===== src/rtl/trng_pkg.sv =====
// rtl/trng_pkg.sv - shared state type and width helpers for the TRNG collector
package trng_pkg;

  typedef enum logic [2:0] {
    ST_IDLE    = 3'd0,
    ST_WARMUP  = 3'd1,
    ST_COLLECT = 3'd2,
    ST_FULL    = 3'd3,
    ST_FAIL    = 3'd4
  } trng_coll_state_t;

  // Bit counter must hold WORD_WIDTH itself (the "word complete" value).
  function automatic int unsigned bitcnt_w(input int unsigned word_width);
    return $clog2(word_width + 1);
  endfunction

  // Repetition counter must hold REP_LIMIT itself (the trip value).
  function automatic int unsigned repcnt_w(input int unsigned rep_limit);
    return $clog2(rep_limit + 1);
  endfunction

endpackage


===== src/rtl/trng_debias.sv =====
// rtl/trng_debias.sv - oscillator bit synchroniser and von Neumann pairing
module trng_debias (
  input  logic clk,
  input  logic rst_n,
  input  logic trng_in,
  input  logic clear_i,
  output logic raw_o,
  output logic bit_valid_o,
  output logic bit_o
);

  logic sync1_q, sync1_d;
  logic sync2_q, sync2_d;
  logic phase_q, phase_d;
  logic a_q, a_d;

  assign raw_o = sync2_q;
  assign bit_o = a_q;

  // Pairing: phase 0 latches sample a, phase 1 emits a when b differs.
  // clear_i parks the pairing at phase 0 so a fresh run starts aligned.
  always_comb begin
    sync1_d     = trng_in;
    sync2_d     = sync1_q;
    phase_d     = 1'b0;
    a_d         = a_q;
    bit_valid_o = 1'b0;
    if (!clear_i) begin
      phase_d = ~phase_q;
      if (!phase_q) begin
        a_d = sync2_q;
      end else begin
        bit_valid_o = (sync2_q != a_q);
      end
    end
  end

  // Synchroniser and pairing state registers.
  always_ff @(posedge clk or negedge rst_n) begin
    if (!rst_n) begin
      sync1_q <= 1'b0;
      sync2_q <= 1'b0;
      phase_q <= 1'b0;
      a_q     <= 1'b0;
    end else begin
      sync1_q <= sync1_d;
      sync2_q <= sync2_d;
      phase_q <= phase_d;
      a_q     <= a_d;
    end
  end

endmodule


===== src/rtl/trng_collector.sv =====
// rtl/trng_collector.sv - TRNG consumer: warm-up, health test, word packing, valid/ready output
module trng_collector
  import trng_pkg::*;
#(
  parameter int unsigned WORD_WIDTH    = 32,
  parameter int unsigned WARMUP_CYCLES = 64,
  parameter int unsigned REP_LIMIT     = 32
) (
  input  logic                  clk,
  input  logic                  rst_n,
  input  logic                  enable_i,
  input  logic                  trng_in,
  output logic                  trng_en_o,
  output logic [WORD_WIDTH-1:0] data_o,
  output logic                  valid_o,
  input  logic                  ready_i,
  output logic                  health_fail_o,
  input  logic                  clear_fail_i
);

  localparam int unsigned CNT_W = bitcnt_w(WORD_WIDTH);
  localparam int unsigned REP_W = repcnt_w(REP_LIMIT);
  localparam int unsigned WU_W  = $clog2(WARMUP_CYCLES);

  trng_coll_state_t state_q, state_d;
  logic                  en_q, en_d;
  logic [WORD_WIDTH-1:0] data_q, data_d;
  logic                  valid_q, valid_d;
  logic                  fail_q, fail_d;
  logic [WORD_WIDTH-1:0] shift_q, shift_d;
  logic [CNT_W-1:0]      cnt_q, cnt_d;
  logic [REP_W-1:0]      rep_q, rep_d;
  logic                  prev_q, prev_d;
  logic [WU_W-1:0]       wcnt_q, wcnt_d;

  logic                  raw;
  logic                  deb_valid;
  logic                  deb_bit;
  logic                  hs;
  logic [REP_W-1:0]      rep_next;
  logic [WORD_WIDTH-1:0] shift_next;
  logic [CNT_W-1:0]      cnt_next;

  trng_debias u_debias (
    .clk         (clk),
    .rst_n       (rst_n),
    .trng_in     (trng_in),
    .clear_i     (state_q != ST_COLLECT),
    .raw_o       (raw),
    .bit_valid_o (deb_valid),
    .bit_o       (deb_bit)
  );

  assign trng_en_o     = en_q;
  assign data_o        = data_q;
  assign valid_o       = valid_q;
  assign health_fail_o = fail_q;

  // Next-state logic: health failure outranks disable, which outranks packing/handshake.
  always_comb begin
    state_d    = state_q;
    data_d     = data_q;
    valid_d    = valid_q;
    fail_d     = fail_q;
    shift_d    = shift_q;
    cnt_d      = cnt_q;
    rep_d      = rep_q;
    wcnt_d     = wcnt_q;
    prev_d     = raw;
    hs         = valid_q && ready_i;
    shift_next = {shift_q[WORD_WIDTH-2:0], deb_bit};
    cnt_next   = cnt_q + CNT_W'(1);
    if (raw != prev_q) begin
      rep_next = REP_W'(1);
    end else if (rep_q == REP_W'(REP_LIMIT)) begin
      rep_next = rep_q;
    end else begin
      rep_next = rep_q + REP_W'(1);
    end

    unique case (state_q)
      ST_IDLE: begin
        if (enable_i) begin
          state_d = ST_WARMUP;
          wcnt_d  = WU_W'(WARMUP_CYCLES - 1);
        end
      end
      ST_WARMUP: begin
        if (!enable_i) begin
          state_d = ST_IDLE;
          valid_d = 1'b0;
          shift_d = '0;
          cnt_d   = '0;
        end else if (wcnt_q == '0) begin
          state_d = ST_COLLECT;
          cnt_d   = '0;
          rep_d   = '0;
        end else begin
          wcnt_d = wcnt_q - WU_W'(1);
        end
      end
      ST_COLLECT, ST_FULL: begin
        rep_d = rep_next;
        if (rep_next == REP_W'(REP_LIMIT)) begin
          state_d = ST_FAIL;
          fail_d  = 1'b1;
          valid_d = 1'b0;
          shift_d = '0;
          cnt_d   = '0;
        end else if (!enable_i) begin
          state_d = ST_IDLE;
          valid_d = 1'b0;
          shift_d = '0;
          cnt_d   = '0;
        end else begin
          if (hs) begin
            valid_d = 1'b0;
          end
          if (state_q == ST_COLLECT) begin
            if (deb_valid) begin
              shift_d = shift_next;
              cnt_d   = cnt_next;
              if (cnt_next == CNT_W'(WORD_WIDTH)) begin
                if (!valid_q || hs) begin
                  data_d  = shift_next;
                  valid_d = 1'b1;
                  cnt_d   = '0;
                end else begin
                  state_d = ST_FULL;
                end
              end
            end
          end else if (hs) begin
            data_d  = shift_q;
            valid_d = 1'b1;
            cnt_d   = '0;
            state_d = ST_COLLECT;
          end
        end
      end
      ST_FAIL: begin
        if (clear_fail_i) begin
          state_d = ST_IDLE;
          fail_d  = 1'b0;
        end
      end
      default: begin
        state_d = ST_IDLE;
      end
    endcase

    en_d = (state_d == ST_WARMUP) || (state_d == ST_COLLECT) || (state_d == ST_FULL);
  end

  // State and registered outputs.
  always_ff @(posedge clk or negedge rst_n) begin
    if (!rst_n) begin
      state_q <= ST_IDLE;
      en_q    <= 1'b0;
      data_q  <= '0;
      valid_q <= 1'b0;
      fail_q  <= 1'b0;
      shift_q <= '0;
      cnt_q   <= '0;
      rep_q   <= '0;
      prev_q  <= 1'b0;
      wcnt_q  <= '0;
    end else begin
      state_q <= state_d;
      en_q    <= en_d;
      data_q  <= data_d;
      valid_q <= valid_d;
      fail_q  <= fail_d;
      shift_q <= shift_d;
      cnt_q   <= cnt_d;
      rep_q   <= rep_d;
      prev_q  <= prev_d;
      wcnt_q  <= wcnt_d;
    end
  end

endmodule


===== config.mk =====
export PLATFORM = ihp-sg13g2
export DESIGN_NAME = trng_collector
export DESIGN_NICKNAME = d
export VERILOG_FILES = /design/src/rtl/trng_pkg.sv /design/src/rtl/trng_debias.sv /design/src/rtl/trng_collector.sv
export SDC_FILE = /design/constraint.sdc
export NUM_CORES = 1
export LEC_CHECK = 0
export BUFFER_PORTS_ARGS = -buffer_cell sg13g2_buf_2
export CORE_AREA = 25 25 163 166
export CTS_CLUSTER_SIZE = 8
export DETAILED_ROUTE_END_ITERATION = 12
export DIE_AREA = 0 0 188 191
export PLACE_DENSITY = 0.64
export SLEW_MARGIN = 20
export SYNTH_ARGS = -nofsm -noshare
export SYNTH_HDL_FRONTEND = slang
export SYNTH_SLANG_ARGS = --single-unit
export TNS_END_PERCENT = 100

===== constraint.sdc =====
create_clock -name clk -period 1.5 [get_ports clk]
set_input_delay 0.3 -clock clk [delete_from_list [all_inputs] [get_ports clk]]
set_output_delay 0.3 -clock clk [all_outputs]
set_load 0.1 [all_outputs]

After elaboration in Yosys (flattened, before gate mapping) --
Index checks and enable logic that the tools add are counted.
Cells by class: $add $sub $neg 3, equality and inequality tests 28, muxes and demuxes 57, bitwise gates (word level) 3, reduce and logical (&&, ||, !) cells 20
Operators by type and width (number):
- 32-bit 2-to-1 mux | 10
- 6-bit 2-to-1 mux | 15
- 32-bit one-hot mux with 2 select lines | 1
- 6-bit one-hot mux with 2 select lines | 3
- 3-bit 2-to-1 mux | 11
- 6-bit == test, second input constant | 3
- 2-bit != test, second input constant | 8
- 1-bit 2-to-1 mux | 14
- 6-bit by 1-bit adder with 6-bit output, second input constant | 2
- 3-bit by 2-bit == test with 1-bit output, second input constant | 4
- 3-bit one-hot mux with 4 select lines | 1
- 4-bit AND reduction | 3
- 5-bit != test, second input constant | 2
- 4-bit != test, second input constant | 2
- 2-bit nonzero test | 4
- 7-bit AND reduction | 1
- 3-bit by 1-bit == test with 1-bit output, second input constant | 2
- 6-bit zero test | 1
- 3-bit AND reduction | 2
- 6-bit by 1-bit subtractor with 6-bit output, second input constant | 1
- 2-bit by 1-bit != test with 1-bit output, second input constant | 2
- 1-bit one-hot mux with 2 select lines | 2
- 2-bit AND reduction | 2
- 3-bit == test, second input constant | 1
- 9 further kinds | 14
Storage, ports and cells: bits in registers 93, input bits 6, output and inout port bits 35, logic and storage cells 125

Logic depth before layout (Yosys ltp) --
Gate-level depths: netlist of the first run.
depth after elaboration 12, gate-level depth with buffers 9, mapped depth without buffers 5

Hierarchy --
From an unflattened synthesis of the first run, not the netlist that was laid out.
Unflattened totals: cell total of the unflattened synthesis 484, area total of the unflattened synthesis 8413.2 um^2
Modules (own cells, without submodules):
- trng_collector | instances 1, cells an instance 475, area each 8159.2 um^2, seq. area each 4360.0 um^2
- trng_debias | instances 1, cells an instance 9, area each 254.0 um^2, seq. area each 196.0 um^2

Worst setup path after synthesis of the first run --
Ideal clock, no wire load.
path type register -> register, from register state_q[2], to register data_q[0] (netlist: data_o[0]), library setup time 126 ps, arrival time 1264 ps, required time 1374 ps, path slack 110 ps, stages on the path, launching flop included 9, path buffers 3, clock period less this slack 1390 ps, path through dfrbpq_1 > buf_8 > nand2b_1 > buf_4 > nor4_2 > a22oi_1 > nor3_2 > buf_8 > mux2_1
On the way: word-level cells in the longest chain between the ends 4, elaborated cells between the ends (all ways) 11, classes of those cells 6 x eq/ne; 2 x mux; 3 x reduce/logical
Ends and longest elaborated chain:
- start: declaration | line trng_collector.sv:25 | trng_coll_state_t state_q, state_d;
- start signal: assignment | line trng_collector.sv:169 | state_q <= state_d;
- 3-bit by 2-bit != test with 1-bit output | line trng_collector.sv:48 | .clear_i (state_q != ST_COLLECT),
- 1-bit 2-to-1 mux | line trng_debias.sv:28 | if (!clear_i) begin
- 2-bit != test (no source line)
- 7-bit AND reduction (no source line)
- end signal: assignment | line trng_collector.sv:171 | data_q <= data_d;
- end: declaration | line trng_collector.sv:27 | logic [WORD_WIDTH-1:0] data_q, data_d;
Several ways; a longest one is shown, not always the timed one. A chain may end at the register's enable or synchronous reset.

Final worst setup path of the first run --
from register rep_q[3], to register shift_q[22]
On the way: word-level cells in the longest chain between the ends 6, elaborated cells between the ends (all ways) 10, classes of those cells 1 x add/sub; 4 x eq/ne; 4 x mux; 1 x reduce/logical
Ends and longest elaborated chain:
- start: declaration | line trng_collector.sv:32 | logic [REP_W-1:0] rep_q, rep_d;
- start signal: assignment | line trng_collector.sv:176 | rep_q <= rep_d;
- 6-bit by 1-bit adder with 6-bit output / 6-bit == test (equally long branches) | line trng_collector.sv:78, trng_collector.sv:75
- 6-bit 2-to-1 mux * | line trng_collector.sv:75 | end else if (rep_q == REP_W'(REP_LIMIT)) begin
- 6-bit 2-to-1 mux * | line trng_collector.sv:73 | if (raw != prev_q) begin
- 6-bit == test * | line trng_collector.sv:104 | if (rep_next == REP_W'(REP_LIMIT)) begin
- 4-bit != test (no source line) / 32-bit 2-to-1 mux (equally long branches)
- 4-bit AND reduction (no source line) / 32-bit one-hot mux with 2 select lines (equally long branches)
- end signal: assignment | line trng_collector.sv:174 | shift_q <= shift_d;
- end: declaration | line trng_collector.sv:30 | logic [WORD_WIDTH-1:0] shift_q, shift_d;
Every way passes the cells marked *; elsewhere a longest branch is shown, timed or not.

==> out/qor.csv, run 1 <==
metric;value;unit
Final Hold Viols;0;
final setup violating endpoints;0;
Nets;572;
Fin Setup TNS;0;ps
LEAKAGE;623;nW
top layer in use;Metal4;
sequential share of the synthesized area;54.2;%
Die X;188;microns
crit path launch type;flip-flop;
P_sw;0.765;mW
Metal3 wire length;6120;microns
GP Congestion;0.458;
syn_nets;471;
placed insts;542;
hpwl dp;10300;microns
combinational share of power;3.9;%
vias in the first global route;3637;
WS Path Type;flip-flop to flip-flop;
synth warn;1;
Yosys reg bits;93;
input/output buffers;40;
status;finished, violations left;
max-slew violation count;0;
Synth Flop Type;dfrbpq_1;
Cell Int Power;4.29;mW
Distinct cells, synth;30;
syn_area_per_cell;18.1;sq um
die height;191;microns
Flop pwr share;68.0;%
first-pass GRT wire length;22600;microns
Rel. slew slack;85.4;%
share of cells above drive strength 1;14.8;%
CTS tree;done;
GR Util All Layers;5.41;%
die area;0.0359;sq mm
min-delay worst type;input pin to flip-flop;
CTS H-tree lvls;4;
most frequent cells in the layout;92 x dfrbpq_1, 66 x mux2_1, 64 x o21ai_1;
clock buffer depth;2;
Final Non-Filler Cells;567;
Area growth, synth to finish;13.3;%
Hold WS;48.2;ps
initial antenna violation count;0;
fill count;1049;
commonest non-fill, non-tap cell in the layout;dfrbpq_1;
FMAX;714;MHz
failing checks;fanout limit;
Cells after Synth;465;
max-fanout violation count;1;
Synth Cell Area;0.00841;sq mm
Total Wirelength;13900;microns
Num Clock Sinks;93;
clock slew at reported path FFs;30;ps
Ports;41;
Max IR drop VDD;3590;uV
Power Density;531;mW/mm^2
Diodes inserted;0;
total CTS buffers;17;
First-pass DRT Iterations;4;
worst clock skew;6.17;ps
power share of the clock group;28.0;%
row cnt;36;
antenna violation net count after detailed routing;0;
Metal2 WL;7650;microns
Clock Latency Late Sink;340;ps
Req. time, crit path;1720;ps
Routed wire per std cell;24.5;microns
grt ovf;0;
DR vias/cell;6.08;
pin count of the biggest net entering global routing;17;
First DRT Iteration DRCs;117;
Tcrit/Tclk final;93.4;%
sw frac;15.1;%
Tapcell Cnt;0;
initial core utilization;45.0;%
drt drc;0;
DR WL Metal4;135;microns
Worst-Margin Slew;367;ps
MaxCap Viol Count;0;
WP data arrival;1620;ps
vias;3448;
Tmin final;1400;ps
Setup crit end kind;flip-flop;
root buffer cell;buf_4;
Total Power;5.06;mW
core footprint;0.0187;sq mm
CP Max Fanout;8;
flip-flops by register name, summed over array words and instances, names as in the netlist, 3 cells and up:
name,flops
rep_q,6
shift_q,32
cnt_q,6
data_o,32
wcnt_q,6
state_q,3
synthesized netlist by cell type (5+ instances only):
library cell / number / area share (%)
a21oi_1: 12 / 1.3
nor3_1: 9 / 0.97
o21ai_1: 64 / 6.9
a21o_1: 12 / 1.8
nand2b_1: 11 / 1.2
buf_2: 7 / 0.76
inv_1: 41 / 2.7
buf_1: 17 / 1.5
nor2_1: 45 / 3.9
mux2_1: 66 / 14
dfrbpq_1: 93 / 54
nand2_1: 45 / 3.9
buf_8: 5 / 1.4
nor2b_1: 5 / 0.54
per-stage QoR:
stage / util [%] / setup WS, ps / area [sq um]
floorplan: - / 110 / 8410
global placement: 48.2 / -46.0 / 9000
detailed placement: 48.2 / -93.0 / 9000
CTS: 50.8 / -0.0885 / 9480
global route: 51.0 / -19.7 / 9530
finish: 51.0 / 99.7 / 9530
final cells by class:
type / count / area, sq um / share of cell area [%]
flip-flops and latches: 93 / 4560 / 47.8
multi-input cells: 299 / 3290 / 34.6
repair buffers: 114 / 1050 / 11.0
clock buffers: 17 / 392 / 4.11
inverters: 41 / 223 / 2.34
clock inverters: 3 / 16.3 / 0.171
critical path: stages, from the launching register on:
cell      delay, ps
dfrbpq_2        210
nor4_2          160
a22oi_1         140
o21ai_1         140
buf_4           140
o21ai_1         110
buf_8           120
buf_4           110
mux2_1          150
power groups by stage:
| stage | registers (mW) | logic, mW | clock network, mW |
|---|---|---|---|
| 2_1_floorplan | 3.47 | 0.111 | 0 |
| 3_3_place_gp | 3.47 | 0.191 | 0 |
| 3_5_place_dp | 3.48 | 0.196 | 0 |
| 4_1_cts | 3.44 | 0.198 | 1.46 |
| 5_1_grt | 3.44 | 0.221 | 1.55 |
| 6_report | 3.44 | 0.200 | 1.42 |
routing by layer:
metal	global-route usage, %	vias up
Metal1	-	1843
Metal2	13.9	1557
Metal3	8.40	48
Metal4	0	0
Metal5	0	-
path summary, 6_finish.rpt:
check | from | endpoint | slack (ps) | cells past startpoint
worst max register to register | rep_q[3] | shift_q[22] | 100 | 8
worst max-delay path | rep_q[3] | shift_q[22] | 100 | 8
worst min register to register | u_debias.sync1_q | u_debias.raw_o | 200 | 0
worst min-delay path | trng_in | u_debias.sync1_q | 50 | 1
max in group asynchronous | rst_n | shift_q[24] | 860 | 3
min in group asynchronous | rst_n | shift_q[5] | 210 | 1
repair_timing:
| action | CTS | global route |
|---|---|---|
| pin swaps | 2 | 4 |
| hold buffers | 0 | 0 |
| gates resized for setup | 3 | 9 |
| setup buffers | 4 | 2 |
| endpoints found under the setup margin | 54 | 36 |
kinds of logic after synthesis:
family | count (synthesis) | share of synthesized area (%)
flip-flops | 93 | 54.2
buffers and inverters | 73 | 6.80
AND/OR/NAND/NOR | 138 | 13.7
AO/OA/AOI/OAI | 92 | 10.5
XOR/XNOR | 3 | 0.518
multiplexers | 66 | 14.2
No activity file was read; power rests on OpenSTA's default activity.
==> run 2: changes to the inputs <==
Settings changed: GPL_TIMING_DRIVEN from default to 0, PLACE_DENSITY 0.64 to 0.67.
Clock period 1.5 ns to 1.2 ns, I/O delays scaled along.
==> out/qor.csv, run 2 (same netlist as run 1, synthesis figures left out) <==
metric;value;unit;change
Final Hold Viols;0;;unchanged
max-slew violation count;0;;unchanged
CTS H-tree lvls;4;;unchanged
Req. time, crit path;1420;ps;-300 ps
vias in the first global route;3652;;+0.41%
GR Util All Layers;5.62;%;+0.21 points
internal reg-to-reg setup slack;-180;ps;-280 ps
Clock Latency Late Sink;340;ps;about the same
Setup WS pre-CTS;-928;ps;-835 ps
Tmin final;1380;ps;-24.7 ps
Crit Reg-Reg Endpoint;data_o[6];;
DR vias/cell;6.10;;+0.25%
worst hold path depth;3;;+2
total CTS buffers;17;;unchanged
RSZ-0062 raised after global routing;true;;
initial core utilization;45.0;%;unchanged
WP data arrival;1600;ps;-20 ps
CP max stage cell;dfrbpq_2;;
first-pass GRT wire length;23600;microns;+4.5%
final setup violating endpoints;66;;+66
die height;191;microns;unchanged
WS Path Type;flip-flop to flip-flop;;
LEAKAGE;599;nW;-3.8%
CP peak stage delay;200;ps;about the same
pin count of the biggest net entering global routing;17;;unchanged
FMAX;727;MHz;+1.8%
Area growth, synth to finish;22.5;%;
CP bufs+invs;5;;+2
worst hold start;clear_fail_i;;
R2R Path Start;rep_q[0];;
Diodes inserted;0;;unchanged
Max IR drop VDD;26100;uV;+630%
max-fanout violation count;1;;unchanged
Hold WS;106;ps;+58.1 ps
row cnt;36;;unchanged
vias;3615;;+4.8%
most frequent cells in the layout;86 x dfrbpq_1, 66 x mux2_1, 64 x o21ai_1;;
crit path launch type;flip-flop;;
hpwl dp;10700;microns;+3.2%
status;finished, violations left;;
Rel. slew slack;90.1;%;+4.7 points
Tcrit/Tclk final;115;%;+21 points
Nets;598;;+4.5%
commonest non-fill, non-tap cell in the layout;dfrbpq_1;;
r2r worst-path depth;10;;+2
Tapcell Cnt;0;;unchanged
clock buffer depth;2;;unchanged
antenna violation net count after detailed routing;0;;unchanged
worst clock skew;6.43;ps;+0.263 ps
Setup crit end kind;flip-flop;;
First-pass DRT Iterations;4;;unchanged
MaxCap Viol Count;0;;unchanged
GP Congestion;0.465;;+1.5%
Total Wirelength;14900;microns;+6.9%
share of cells above drive strength 1;20.4;%;+5.6 points
Total Power;6.36;mW;+26%
Top delay family on crit path;buffers and inverters;;
clock slew at reported path FFs;30;ps;about the same
Routed wire per std cell;25.1;microns;+2.2%
grt ovf;0;;unchanged
min-delay worst type;input pin to flip-flop;;
Num Clock Sinks;93;;unchanged
die area;0.0359;sq mm;unchanged
worst-path cell chain;and4_2 > a22oi_1 > o21ai_1 > buf_4 > buf_16 > nor3_2 > buf_8 > buf_8 > buf_16 > mux2_1;;
drt drc;0;;unchanged
Die X;188;microns;unchanged
First DRT Iteration DRCs;171;;+46%
Ports;41;;unchanged
initial antenna violation count;0;;unchanged
root buffer cell;buf_4;;
CP Max Fanout;8;;unchanged
Power Density;618;mW/mm^2;+16%
CTS tree;done;;
input/output buffers;40;;unchanged
core footprint;0.0187;sq mm;unchanged
failing checks;fanout limit, setup timing;;
hold endpoint;state_q[2];;
Worst-Margin Slew;249;ps;-118 ps
post-route setup slack;-176;ps;-275 ps
-- run 2: cell types whose count changed in the layout (fill, tap and decap cells not counted), moves of 3 or more --
cell	before	now
nor3_1	9	6
buf_16	0	10
buf_2	51	54
buf_8	21	29
nand2_2	0	3
dfrbpq_1	92	86
nand2_1	45	42
buf_1	52	56
dfrbpq_2	1	7
nor3_2	1	4
-- run 2: where the power goes --
| part | switching (mW) | internal (mW) |
|---|---|---|
| Combinational | 0.168 | 0.136 |
| Sequential | 0.0480 | 4.25 |
| Clock | 0.747 | 1.01 |
| Total | 0.964 | 5.40 |
-- run 2: area by class of cell --
cell class	count	area [sq um]
repair buffers	116	1380
clock inverters	3	16.3
fillers	973	8380
clock buffers	17	392
multi-input cells	299	3340
plain buffers	24	381
flip-flops and latches	93	4570
inverters	41	223
-- run 2: what timing repair did --
action | in CTS | in global routing
setup buffers | 9 | 31
setup endpoints to repair | 84 | 85
resized for setup | 54 | 34
endpoints found under the hold margin | 1 | 0
hold buffers | 1 | 0
pin swaps | 5 | 17
-- run 2: metrics by stage --
step / utilization (%) / instances / instance area [sq um] / setup TNS (ps)
final: 55.1 / 593 / 10300 / -8770
after floorplan: - / 465 / 8480 / -6170
after global placement: 47.3 / 505 / 8840 / -61740
after CTS: 53.4 / 570 / 9970 / -13970
after detailed placement: 48.7 / 540 / 9090 / -44760
after global routing: 55.1 / 593 / 10300 / -14390
-- run 2: how the worst max path moves through the flow --
stage               depth (start not counted)      startpoint         end  slack [ps]
finish                                     10        rep_q[0]   data_o[6]        -180
detailed placement                          8  u_debias.raw_o  data_o[15]        -930
floorplan                                   8      state_q[2]   data_o[0]        -160
global route                               10        rep_q[3]   data_o[8]        -250
CTS                                        12        rep_q[0]   data_o[0]        -270
global placement                            6  u_debias.raw_o  data_o[30]        -470
-- run 2: routing by layer --
metal	GRT usage, %	up-vias	wire (microns)	part of all wire, %
Metal1	-	1893	-	-
Metal2	14.5	1660	8210	55
Metal3	8.63	62	6390	43
Metal4	0.0248	0	263	1.8
Metal5	0	-	0	0
-- run 2: worst min-delay path: stages --
cell and delay [ps]:
buf_2 60, nor4_1 40, a21o_1 70
